**src/rtl/mux_pkg.sv**
```systemverilog
// Shared types and constants for the round-robin stream multiplexer.
package mux_pkg;

  localparam int unsigned MODE_RR    = 0;
  localparam int unsigned MODE_FIXED = 1;

  typedef enum logic {IDLE, LOCKED} state_t;

  // Select width; a single bit is kept even for degenerate channel counts.
  function automatic int unsigned sel_w(input int unsigned n);
    return (n > 1) ? $clog2(n) : 1;
  endfunction

endpackage

```
**src/rtl/rr_arbiter.sv**
```systemverilog
// Combinational arbiter: round-robin from ptr, or fixed priority (lowest index wins).
module rr_arbiter
  import mux_pkg::*;
#(
  parameter int unsigned NUM_CH = 4,
  parameter int unsigned MODE   = MODE_RR,
  localparam int unsigned SEL_W = sel_w(NUM_CH)
) (
  input  logic [NUM_CH-1:0] req,
  input  logic [SEL_W-1:0]  ptr,
  output logic [NUM_CH-1:0] grant,
  output logic [SEL_W-1:0]  grant_idx
);

  logic [SEL_W-1:0] idx;

  always_comb begin
    grant     = '0;
    grant_idx = '0;
    idx       = '0;
    // Scan from lowest priority to highest so the last hit is the winner.
    for (int off = NUM_CH - 1; off >= 0; off--) begin
      if (MODE == MODE_FIXED) begin
        idx = SEL_W'(off);
      end else begin
        idx = SEL_W'((ptr + off) % NUM_CH);
      end
      if (req[idx]) begin
        grant_idx = idx;
      end
    end
    if (|req) begin
      grant[grant_idx] = 1'b1;
    end
  end

endmodule

```
**src/rtl/rr_stream_mux.sv**
```systemverilog
// N:1 stream multiplexer with internal arbitration, optional packet lock and a
// registered output stage that reloads while draining for full throughput.
module rr_stream_mux
  import mux_pkg::*;
#(
  parameter int unsigned NUM_CH   = 4,
  parameter int unsigned WIDTH    = 8,
  parameter int unsigned MODE     = MODE_RR,
  parameter bit          LOCK_PKT = 1'b1,
  localparam int unsigned SEL_W   = sel_w(NUM_CH)
) (
  input  logic                    clk,
  input  logic                    rst_n,
  input  logic [NUM_CH*WIDTH-1:0] in_data,
  input  logic [NUM_CH-1:0]       in_valid,
  input  logic [NUM_CH-1:0]       in_last,
  output logic [NUM_CH-1:0]       in_ready,
  output logic [WIDTH-1:0]        out_data,
  output logic                    out_valid,
  output logic                    out_last,
  output logic [SEL_W-1:0]        out_sel,
  input  logic                    out_ready
);

  state_t           state_q, state_d;
  logic [SEL_W-1:0] rr_ptr_q, rr_ptr_d;
  logic [SEL_W-1:0] lock_ch_q, lock_ch_d;
  logic [NUM_CH-1:0] grant;
  logic [SEL_W-1:0] grant_idx;
  logic [SEL_W-1:0] src;
  logic [SEL_W-1:0] src_next;
  logic             slot_free;
  logic             req_hit;
  logic             accept;

  rr_arbiter #(
    .NUM_CH (NUM_CH),
    .MODE   (MODE)
  ) u_arb (
    .req       (in_valid),
    .ptr       (rr_ptr_q),
    .grant     (grant),
    .grant_idx (grant_idx)
  );

  always_comb begin
    state_d   = state_q;
    rr_ptr_d  = rr_ptr_q;
    lock_ch_d = lock_ch_q;
    in_ready  = '0;
    slot_free = !out_valid || out_ready;
    src       = (state_q == LOCKED) ? lock_ch_q : grant_idx;
    src_next  = (src == SEL_W'(NUM_CH - 1)) ? '0 : src + 1'b1;
    req_hit   = (state_q == LOCKED) ? in_valid[lock_ch_q] : |grant;
    accept    = rst_n && slot_free && req_hit;
    if (accept) begin
      in_ready[src] = 1'b1;
      if (LOCK_PKT && !in_last[src]) begin
        state_d   = LOCKED;
        lock_ch_d = src;
      end else begin
        state_d  = IDLE;
        rr_ptr_d = src_next;
      end
    end
  end

  always_ff @(posedge clk) begin
    if (!rst_n) begin
      state_q   <= IDLE;
      rr_ptr_q  <= '0;
      lock_ch_q <= '0;
      out_valid <= 1'b0;
      out_data  <= '0;
      out_last  <= 1'b0;
      out_sel   <= '0;
    end else begin
      state_q   <= state_d;
      rr_ptr_q  <= rr_ptr_d;
      lock_ch_q <= lock_ch_d;
      if (accept) begin
        out_valid <= 1'b1;
        out_data  <= in_data[src*WIDTH +: WIDTH];
        out_last  <= in_last[src];
        out_sel   <= src;
      end else if (out_ready) begin
        out_valid <= 1'b0;
      end
    end
  end

endmodule

```
**config.mk**
```make
export PLATFORM = asap7
export DESIGN_NAME = rr_stream_mux
export DESIGN_NICKNAME = d
export VERILOG_FILES = /design/src/rtl/mux_pkg.sv /design/src/rtl/rr_arbiter.sv /design/src/rtl/rr_stream_mux.sv
export SDC_FILE = /design/constraint.sdc
export NUM_CORES = 1
export LEC_CHECK = 0
export BUFFER_PORTS_ARGS = -buffer_cell BUFx4_ASAP7_75t_R
export CORE_MARGIN = 1
export CORE_UTILIZATION = 45
export CORNER = TC
export DETAILED_ROUTE_END_ITERATION = 7
export PLACE_DENSITY_LB_ADDON = 0.3
export SYNTH_ARGS = -nofsm -noshare
export SYNTH_HDL_FRONTEND = slang
export SYNTH_SLANG_ARGS = --single-unit
```
**constraint.sdc**
```tcl
# times in ps, capacitances in fF
create_clock -name clk -period 820 [get_ports clk]
set_input_delay 82 -clock clk [delete_from_list [all_inputs] [get_ports clk]]
set_output_delay 82 -clock clk [all_outputs]
set_load 0.5 [all_outputs]
```
Word level (Yosys, flattened, before mapping):

Index checks and enable logic that the tools add are counted.
Widths: inputs -> output; s select.

* add/subtract/negate cells: 4
* order comparisons: 9
* equal/unequal tests: 1
* shift-type cells: 1
* multiplexer cells: 28
* bitwise logic cells: 1
* reductions and logical operators: 11

Operator list (count)
* $shiftx 32x6->8: 1
* $lt 2x3->1 const B: 7
* $bmux 1 s2: 6
* $mux 1: 12
* $mux 2: 6
* $mux 4: 2
* $reduce_or 4->1: 2
* $add 2x1->2 const B: 2
* $add 2x2->2 const B: 2
* $demux 1 s2: 2
* $ge 2x1->1 const B: 2
* $logic_and 1x1->1: 4
* $reduce_and 2->1: 2
* $eq 2x2->1 const B: 1
* $reduce_bool 2->1: 1
* $logic_not 1->1: 1
* $logic_or 1x1->1: 1
* $not 1->1: 1

* flip-flop bits (word level): 17
* logic and storage cells: 62

Logic depth before layout (Yosys ltp):

Gate-level depths: netlist (run 1).

* depth after elaboration: 16
* depth in mapped cells: 9

Modules after synthesis:

A second synthesis (run 1) with hierarchy kept.

* cell total of the unflattened synthesis: 187
* area total of the unflattened synthesis: 21.054 um2

By module, submodules not included
* rr_stream_mux: times used 1, cells an instance 156, area an instance 18.123 um2, sequential area each 4.957 um2
* rr_arbiter: times used 1, cells an instance 31, area an instance 2.931 um2, sequential area each 0.000 um2

Least setup slack after synthesis (run 1):

OpenSTA, ideal clock, no wires.

* kind: in2out
* from: input in_valid[0]
* to: output in_ready[0]
* arrival time: 246.1 ps
* data required time: 738.0 ps
* setup slack: 491.9 ps
* stages: 7
* path buffers: 1
* cell sequence: AND2x2 -> AO21x1 -> AO221x1 -> NAND2x1 -> BUFx3 -> OR3x1 -> INVx1

* cells in the longest elaborated chain, start to end: 15
* elaborated cells between the ends (all ways): 31

RTL lines
* start, declared: RTL line rr_stream_mux.sv:15 `input logic [NUM_CH-1:0] in_valid,`
* $bmux 1 s2: RTL line rr_arbiter.sv:28 `if (req[idx]) begin`
* $mux 1 (implied by the code): RTL line rr_arbiter.sv:28
* $mux 2 (4 in a row): RTL line rr_arbiter.sv:28
* $lt 2x3->1 (implied by the code) or $ge 2x1->1 (tied branches): RTL line rr_arbiter.sv:33 `grant[grant_idx] = 1'b1;`
* $logic_and 1x1->1 (implied by the code): RTL line rr_arbiter.sv:33
* $mux 1 (implied by the code): RTL line rr_arbiter.sv:33
* $demux 1 s2: RTL line rr_arbiter.sv:33
* $mux 4: RTL line rr_arbiter.sv:32 `if (|req) begin`
* $reduce_or 4->1: RTL line rr_stream_mux.sv:54 `req_hit = (state_q == LOCKED) ? in_valid[lock_ch_q] : |grant;`
* $mux 1: RTL line rr_stream_mux.sv:54
* $logic_and 1x1->1: RTL line rr_stream_mux.sv:55 `accept = rst_n && slot_free && req_hit;`
* $mux 4 *: RTL line rr_stream_mux.sv:56 `if (accept) begin`
* end, declared: RTL line rr_stream_mux.sv:17 `output logic [NUM_CH-1:0] in_ready,`

Mark *: on every way between the ends. The rest lies on a longest branch, timed or not. The select of a mux whose other input is x is not followed.

Worst setup path after layout (run 1):

* from: register state_q
* to: output in_ready[0]

* cells in the longest elaborated chain, start to end: 6
* elaborated cells between the ends (all ways): 9

RTL lines
* start, declared: RTL line rr_stream_mux.sv:25 `state_t state_q, state_d;`
* start signal, assigned: RTL line rr_stream_mux.sv:78 `state_q <= state_d;`
* $mux 2: RTL line rr_stream_mux.sv:52 `src = (state_q == LOCKED) ? lock_ch_q : grant_idx;`
* $lt 2x3->1 (implied by the code) or $ge 2x1->1 (tied branches): RTL line rr_stream_mux.sv:57 `in_ready[src] = 1'b1;`
* $logic_and 1x1->1 (implied by the code): RTL line rr_stream_mux.sv:57
* $mux 1 (implied by the code): RTL line rr_stream_mux.sv:57
* $demux 1 s2: RTL line rr_stream_mux.sv:57
* $mux 4 *: RTL line rr_stream_mux.sv:56

Mark *: on every way between the ends. The rest lies on a longest branch, timed or not.

==> impl_metrics.toml, run 1 <==
[run_status]
status = "completed"

[finish]
area_delta_synth_final_pct = 36.8
drive_gt1_frac = 0.529
nNetsFinal = 254
num_antenna_cells = 0
mostFrequentLayoutCell = "BUFx4"
postLayoutCellArea_um2 = 24.8
num-fill-cells = 236
mostFrequentLayoutCells = "BUFx4, INVx1, AO21x1"

[route]
drt_iter0_drc = 31
wire_per_inst_um = 1.67
drtAntennaViolNets = 0
dr.pass1.iters = 3
finalWirelength_um = 428
vias_per_cell = 6.19
route.vias.total = 1584
drc = 0

[global_route]
grt_max_degree = 19
grt_usage = 0.0789
grt_pass1_wl_um = 692
overflow = 0
grt_pass1_vias = 1613

[clocking]
cts.path.max_buffers = 2
cts_buffers = 3
clk_pin_slew_worst_paths_ps = 31
clock_latency_ps = 45
postCtsSetupBuffers = 0
cts_tree = "built"
cts_resized = 0
cts.sinks = 17
htree_levels = 1
ctsHoldBuffers = 0
root_buffer = "BUFx2"

[setup_path]
crit_chain = "OR2x6, AO21x1, OA21x2, OAI21x1, OR3x1, INVx1, BUFx4"
path_max_fanout = 15
cpPeakStageDelay_ps = 83
cp_data_required_time_ps = 738
path_buf_inv = 2
end_kind = "output port"
cp.arrival_ps = 352
cp-start-kind = "flop"
critical_path_class = "reg -> out"
crit_slowest_cell = "DFFHQNx1"
cpLargestDelayFamily = "compound AO/OA/AOI/OAI gates"

[logic_synthesis]
synth_seq_cells = 17
ys.warnings.count = 1
synth_cell_types = 31
syn_inst = 156
syn-num-nets = 199
synth_area_um2 = 18.1
yosysSeqAreaShare = 0.274
syn_area_per_cell_um2 = 0.116

[timing]
fin_crit_ps = 434
worstMarginPinSlew_ps = 102
setup-tns-final_ps = 0
finalCritPeriodShare = 0.530
fin_skew_ps = 3.80
finalSetupViolCount = 0
hold_viol_final = 0
grt_setup_unrepaired = "no"
drv_slew = 0
relSlewSlack = 0.682
fmax_mhz = 2300

[placed_design]
io_buffers = 58
hpwl_um = 350
place_area_um2 = 24.5
globalplace.congestion = 0.503

[floorplanning]
dieArea_um2 = 69.6
initial_core_util = 0.465
placementRows = 23
core-area_um2 = 38.9
die_w_um = 8.34
die-height_um = 8.34
num_io_pins = 59

[power_and_ir_drop]
peakVddDrop_mv = 1.83
p_leak_nw = 22.3
total_power_mw = 0.154
pwr_density_cell_mw_per_mm2 = 6240

[min_path]
hp-class = "reg -> reg"

[job]
drv_cap = 0
-- Yosys cell counts --
| library cell | number | area share |
|---|---|---|
| NAND3x2 | 1 | 0.016 |
| NAND2x1 | 4 | 0.019 |
| AO31x2 | 1 | 0.013 |
| AND4x1 | 1 | 0.0056 |
| XNOR2x2 | 1 | 0.0089 |
| BUFx2 | 1 | 0.0040 |
| NOR2x1 | 4 | 0.019 |
| AO22x1 | 1 | 0.0073 |
| BUFx6f | 3 | 0.024 |
| OA21x2 | 13 | 0.073 |
| AOI221x1 | 1 | 0.011 |
| OAI21x1 | 1 | 0.0064 |
| AND3x1 | 5 | 0.024 |
| OR3x1 | 7 | 0.034 |
| BUFx4f | 1 | 0.0064 |
| OA211x2 | 11 | 0.071 |
| BUFx3 | 3 | 0.015 |
| AO21x1 | 22 | 0.11 |
| OR4x1 | 9 | 0.051 |
| AO221x1 | 1 | 0.0081 |
| DFFHQNx1 | 17 | 0.27 |
| NAND3x1 | 1 | 0.0089 |
| INVx1 | 23 | 0.056 |
| AND2x4 | 1 | 0.0081 |
| OR2x6 | 1 | 0.0097 |
| AOI21x1 | 1 | 0.0064 |
| AO221x2 | 1 | 0.0089 |
| AND2x2 | 15 | 0.073 |
| OR2x2 | 3 | 0.015 |
| AO33x2 | 1 | 0.0081 |
| AOI211x1 | 1 | 0.0097 |
-- flip-flops by register name (all words and copies together), names as in the netlist --
register,cells
out_last,1
out_valid,1
lock_ch_q,2
out_sel,2
out_data,8
state_q,1
rr_ptr_q,2
-- tightest hold or removal path, cell delays in order (launching register included) --
cell and delay (ps):
DFFHQNx1 55, OR3x1 17, NAND2x1 8
-- kinds of logic (layout without fill, tap and decap cells) --
kind of cell / count (synthesis) / count (layout) / share of synthesized area
AOI/OAI and AO/OA: 55 / 55 / 0.330
and+or+nand+nor: 52 / 52 / 0.283
buffers and inverters: 31 / 85 / 0.105
DFF: 17 / 17 / 0.274
xor gates and xnor gates: 1 / 1 / 0.00886
-- stage by stage --
stage	instances	hold WS (ps)	setup slack [ps]	utilization
5_1_grt	256	66.1	372	0.636
3_5_place_dp	252	63.9	415	0.629
3_3_place_gp	252	62.5	421	0.629
6_report	256	62.7	386	0.636
2_1_floorplan	156	60.2	492	-
4_1_cts	256	63.6	387	0.636
-- per-layer routing --
layer | global-route usage | wire length (um) | vias to the layer above
M2 | 0.159 | 150 | 793
M5 | 0.0426 | 30 | 0
M4 | 0.0200 | 40 | 31
M3 | 0.163 | 207 | 105
M6 | 0 | 0 | 0
M7 | 0 | 0 | -
M1 | - | - | 655
-- worst paths after layout --
| kind | start | end | slack (ps) | depth (start not counted) |
|---|---|---|---|---|
| setup / recovery | state_q | in_ready[0] | 386 | 7 |
| hold / removal | out_last | out_last | 63 | 2 |
| setup reg to reg | state_q | out_data[1] | 487 | 7 |
| hold reg to reg | out_last | out_last | 63 | 2 |
-- where the power goes --
| group | switching, mW | total, mW | internal, mW |
|---|---|---|---|
| registers | 0.00664 | 0.0490 | 0.0423 |
| logic | 0.0404 | 0.0926 | 0.0521 |
| clock network | 0.00782 | 0.0128 | 0.00499 |
| total | 0.0549 | 0.154 | 0.0994 |
-- layout make-up --
cell class / count / area, um^2 / area share
clock buffers: 4 / 0.292 / 0.0118
inverters: 23 / 1.01 / 0.0406
multi-input cells: 108 / 11.2 / 0.454
flip-flops and latches: 17 / 4.96 / 0.200
well taps: 46 / 1.34 / 0.0542
repair buffers: 58 / 5.92 / 0.239
(Power assumes the default switching activity.)
==> run 2, diff against run 1 <==
--- a/config.mk
+++ b/config.mk
@@ -7,7 +7,7 @@
 export LEC_CHECK = 0
 export BUFFER_PORTS_ARGS = -buffer_cell BUFx4_ASAP7_75t_R
 export CORE_MARGIN = 1
-export CORE_UTILIZATION = 45
+export CORE_UTILIZATION = 44
 export CORNER = TC
 export DETAILED_ROUTE_END_ITERATION = 7
 export PLACE_DENSITY_LB_ADDON = 0.3
==> constraint.sdc (replaced) <==
# times in ps, capacitances in fF
create_clock -name clk -period 390 [get_ports clk]
set_input_delay 39 -clock clk [delete_from_list [all_inputs] [get_ports clk]]
set_output_delay 39 -clock clk [all_outputs]
set_load 0.5 [all_outputs]
==> impl_metrics.toml, run 2 (synthesis gave the netlist of run 1 again) <==
[run_status]
status = "completed"

[job]
drv_cap = 0

[setup_path]
end_kind = "output port"
cp-start-kind = "flop"
critical_path_class = "reg -> out"
path_buf_inv = 2
crit_chain = "AND2x2, AO21x1, AO221x1, NAND2x2, OR3x1, INVx1, BUFx4"
rr_worst_depth = 7
crit_slowest_cell = "DFFHQNx1"
path_max_fanout = 12
cp_data_required_time_ps = 351
crit_cells = 7
cpLargestDelayFamily = "simple AND/OR/NAND/NOR gates"
cpPeakStageDelay_ps = 77
cp.arrival_ps = 337

[clocking]
cts.path.max_buffers = 2
clk_pin_slew_worst_paths_ps = 32
cts.sinks = 17
cts_tree = "built"
ctsHoldBuffers = 0
postCtsSetupBuffers = 0
root_buffer = "BUFx2"
cts_buffers = 3
clock_latency_ps = 45
cts_resized = 0
htree_levels = 1

[power_and_ir_drop]
peakVddDrop_mv = 3.80
p_leak_nw = 22.9
pwr_density_cell_mw_per_mm2 = 13400

[route]
vias_per_cell = 6.27
dr.pass1.iters = 4
drt_iter0_drc = 43
wire_per_inst_um = 1.69
route.vias.total = 1618
m4_length_um = 44
finalWirelength_um = 436
wl_m3_um = 201
m2_length_um = 157
drtAntennaViolNets = 0
drc = 0

[timing]
finalCritPeriodShare = 0.963
worstMarginPinSlew_ps = 76.5
finalSetupViolCount = 0
relSlewSlack = 0.761
fin_crit_ps = 376
fin_skew_ps = 3.27
fmax_mhz = 2660
hold_viol_final = 0
grt_setup_unrepaired = "no"
drv_slew = 0
setup-tns-final_ps = 0

[placed_design]
hpwl_um = 362
placed_cells = 254
io_buffers = 58
globalplace.congestion = 0.506

[floorplanning]
die-height_um = 8.41
die_w_um = 8.41
placementRows = 23
core-area_um2 = 39.6
initial_core_util = 0.457
num_io_pins = 59
dieArea_um2 = 70.8

[global_route]
overflow = 0
grt_usage = 0.0801
grt_max_degree = 19
grt_pass1_vias = 1609
grt_pass1_wl_um = 714

[finish]
post-route-util = 0.635
area_delta_synth_final_pct = 38.8
nNetsFinal = 256
mostFrequentLayoutCell = "BUFx4"
largest_reg_flops = 8
stdcell_count = 258
regMostFlops = "out_data"
drive_gt1_frac = 0.538
num-fill-cells = 216
mostFrequentLayoutCells = "BUFx4, INVx1, AO21x1"
num_antenna_cells = 0

[min_path]
hold_depth = 2
hp-class = "in -> reg"
[run 2: per-stage QoR]
stage | instance area [um^2] | power, mW | worst slack [ps] | hold slack (ps)
4_1_cts | 25.1 | 0.337 | 1.69 | 27.2
3_5_place_dp | 24.6 | 0.302 | 59.6 | 64.5
5_1_grt | 25.1 | 0.349 | 7.56 | 24.9
2_1_floorplan | 18.1 | 0.257 | 97.6 | 49.5
6_report | 25.1 | 0.337 | 14.2 | 28.4
3_3_place_gp | 24.6 | 0.300 | 66.2 | 64.2
[run 2: cell type report]
| type | count | area [um^2] | share of cell area |
|---|---|---|---|
| multi-input combinational | 108 | 11.3 | 0.450 |
| tap | 46 | 1.34 | 0.0534 |
| clock buffer | 4 | 0.423 | 0.0168 |
| timing repair buffer | 60 | 6.09 | 0.243 |
| inverter | 23 | 1.01 | 0.0400 |
| sequential | 17 | 4.96 | 0.197 |
[run 2: worst paths after layout]
path	startpoint	end	slack [ps]
worst max-delay path	rr_ptr_q[1]	in_ready[0]	14
worst min register to register	out_last	out_last	63
worst max register to register	rr_ptr_q[1]	rr_ptr_q[0]	61
worst min-delay path	in_data[6]	out_data[6]	28
[run 2: layer usage]
metal / part of all wire / global-route usage / vias up
M4: 0.10 / 0.0204 / 33
M7: 0 / 0 / -
M6: 0 / 0 / 0
M3: 0.46 / 0.154 / 131
M2: 0.36 / 0.176 / 795
M5: 0.076 / 0.0422 / 0
M1: - / - / 659
[run 2: where the power goes]
part,switching (mW),internal (mW)
logic,0.0882,0.113
registers,0.0111,0.0890
clock network,0.0172,0.0187
[run 2: worst register-to-register path, delay by kind of cell (launching register included)]
kind             cells  stage delay [ps]
flip-flops           1               79
AO/OA/AOI/OAI        4              146
AND/OR/NAND/NOR      3               92
==> run 3, diff against run 2 <==
--- a/config.mk
+++ b/config.mk
@@ -5,11 +5,11 @@
 export SDC_FILE = /design/constraint.sdc
 export NUM_CORES = 1
 export LEC_CHECK = 0
-export BUFFER_PORTS_ARGS = -buffer_cell BUFx4_ASAP7_75t_R
 export CORE_MARGIN = 1
-export CORE_UTILIZATION = 44
+export CORE_UTILIZATION = 45
 export CORNER = TC
 export DETAILED_ROUTE_END_ITERATION = 7
+export DONT_BUFFER_PORTS = 1
 export PLACE_DENSITY_LB_ADDON = 0.3
 export SYNTH_ARGS = -nofsm -noshare
 export SYNTH_HDL_FRONTEND = slang
==> impl_metrics.toml, run 3 (synthesis gave the netlist of run 1 again) <==
[route]
drtAntennaViolNets = 0
route.vias.total = 1372
drt_iter0_drc = 19
vias_per_cell = 6.86
wl_m3_um = 166
wire_per_inst_um = 1.99
m4_length_um = 62
drc = 0
m2_length_um = 132
finalWirelength_um = 398
dr.pass1.iters = 2

[clocking]
cts_buffers = 3
clock_latency_ps = 45
cts_resized = 0
ctsHoldBuffers = 1
cts_tree = "built"
postCtsSetupBuffers = 0
clk_pin_slew_worst_paths_ps = 31
cts.sinks = 17
root_buffer = "BUFx2"
htree_levels = 1
cts.path.max_buffers = 2

[finish]
largest_reg_flops = 8
num_antenna_cells = 0
nNetsFinal = 198
mostFrequentLayoutCells = "INVx1, AO21x1, DFFHQNx1"
postLayoutCellArea_um2 = 19.0
area_delta_synth_final_pct = 4.91
mostFrequentLayoutCell = "INVx1"
regMostFlops = "out_data"
drive_gt1_frac = 0.357

[power_and_ir_drop]
p_leak_nw = 15.1
seq_power_share = 0.365
peakVddDrop_mv = 3.19
clockPowerShare = 0.095
p_switching_mw = 0.106
p_int_mw = 0.175
pwr_density_cell_mw_per_mm2 = 14800
combPwrFrac = 0.540
swShare = 0.377

[setup_path]
cp_data_required_time_ps = 351
r2r-end = "out_data[0]"
cp.arrival_ps = 329
rr_worst_depth = 7
path_max_fanout = 15
rr_startpoint = "state_q"
end_kind = "output port"
cp-start-kind = "flop"
r2r_setup_slack_ps = 62
critical_path_class = "reg -> out"

[min_path]
hp-class = "in -> reg"
min_from = "rst_n"
hold_depth = 2
min_to = "rr_ptr_q[1]"

[timing]
grt_setup_unrepaired = "no"
fin_crit_ps = 368
drv_slew = 0
fin_skew_ps = 3.76
finalSetupViolCount = 0
worstMarginPinSlew_ps = 109
relSlewSlack = 0.661
hold_viol_final = 0
fmax_mhz = 2720
finalCritPeriodShare = 0.944
setup-tns-final_ps = 0

[global_route]
overflow = 0
grt_usage = 0.0713
grt_max_degree = 19
grt_pass1_vias = 1318
grt_pass1_wl_um = 608

[floorplanning]
placementRows = 23
die-height_um = 8.34
num_io_pins = 59
initial_core_util = 0.465
die_w_um = 8.34
dieArea_um2 = 69.6
core-area_um2 = 38.9

[placed_design]
globalplace.congestion = 0.518
place_area_um2 = 18.5
hpwl_um = 312
io_buffers = 0

[run_status]
status = "completed"

[job]
drv_cap = 0
==> run 3: power by group through the flow <==
stage	Clock, mW	Sequential [mW]	Combinational [mW]
2_1_floorplan	0	0.101	0.156
3_3_place_gp	0	0.105	0.150
3_5_place_dp	0	0.105	0.151
4_1_cts	0.0271	0.103	0.152
5_1_grt	0.0287	0.104	0.159
6_report	0.0268	0.103	0.152
==> run 3: routing by layer <==
layer / share of wire / up-vias / GRT usage
M4: 0.16 / 36 / 0.0423
M7: 0 / - / 0
M3: 0.42 / 106 / 0.122
M6: 0 / 0 / 0
M5: 0.090 / 0 / 0.0502
M1: - / 543 / -
M2: 0.33 / 687 / 0.141
==> run 3: area by class of cell <==
class | count | area [um^2]
inverters | 23 | 1.01
fillers | 217 | 19.9
multi-input cells | 108 | 11.2
clock buffers | 4 | 0.292
well taps | 46 | 1.34
repair buffers | 2 | 0.146
flip-flops and latches | 17 | 4.96
==> run 3: stage by stage <==
step	setup WS (ps)	power (mW)	hold slack, ps	cells	util
3_5_place_dp	60.4	0.257	48.0	194	0.477
3_3_place_gp	62.8	0.255	47.9	194	0.477
5_1_grt	6.48	0.292	2.42	200	0.488
4_1_cts	19.0	0.282	0.551	199	0.486
2_1_floorplan	97.6	0.257	49.5	156	-
6_report	21.7	0.281	3.89	200	0.488
==> run 3: critical path, cell delays in order (launching register included) <==
cell and delay (ps):
DFFHQNx1 82, OR2x6 40, AO21x1 22, OA21x2 21
OAI21x1 53, OR3x1 50, INVx1 14
==> run 3: how the worst max path moves through the flow <==
| stage | start | cells after the start | slack [ps] | endpoint |
|---|---|---|---|---|
| 2_1_floorplan | rr_ptr_q[1] | 7 | 98 | rr_ptr_q[0] |
| 3_3_place_gp | state_q | 7 | 63 | out_data[6] |
| 3_5_place_dp | state_q | 7 | 60 | out_data[5] |
| 4_1_cts | state_q | 6 | 19 | in_ready[0] |
| 5_1_grt | state_q | 6 | 6 | in_ready[0] |
| 6_report | state_q | 6 | 22 | in_ready[0] |
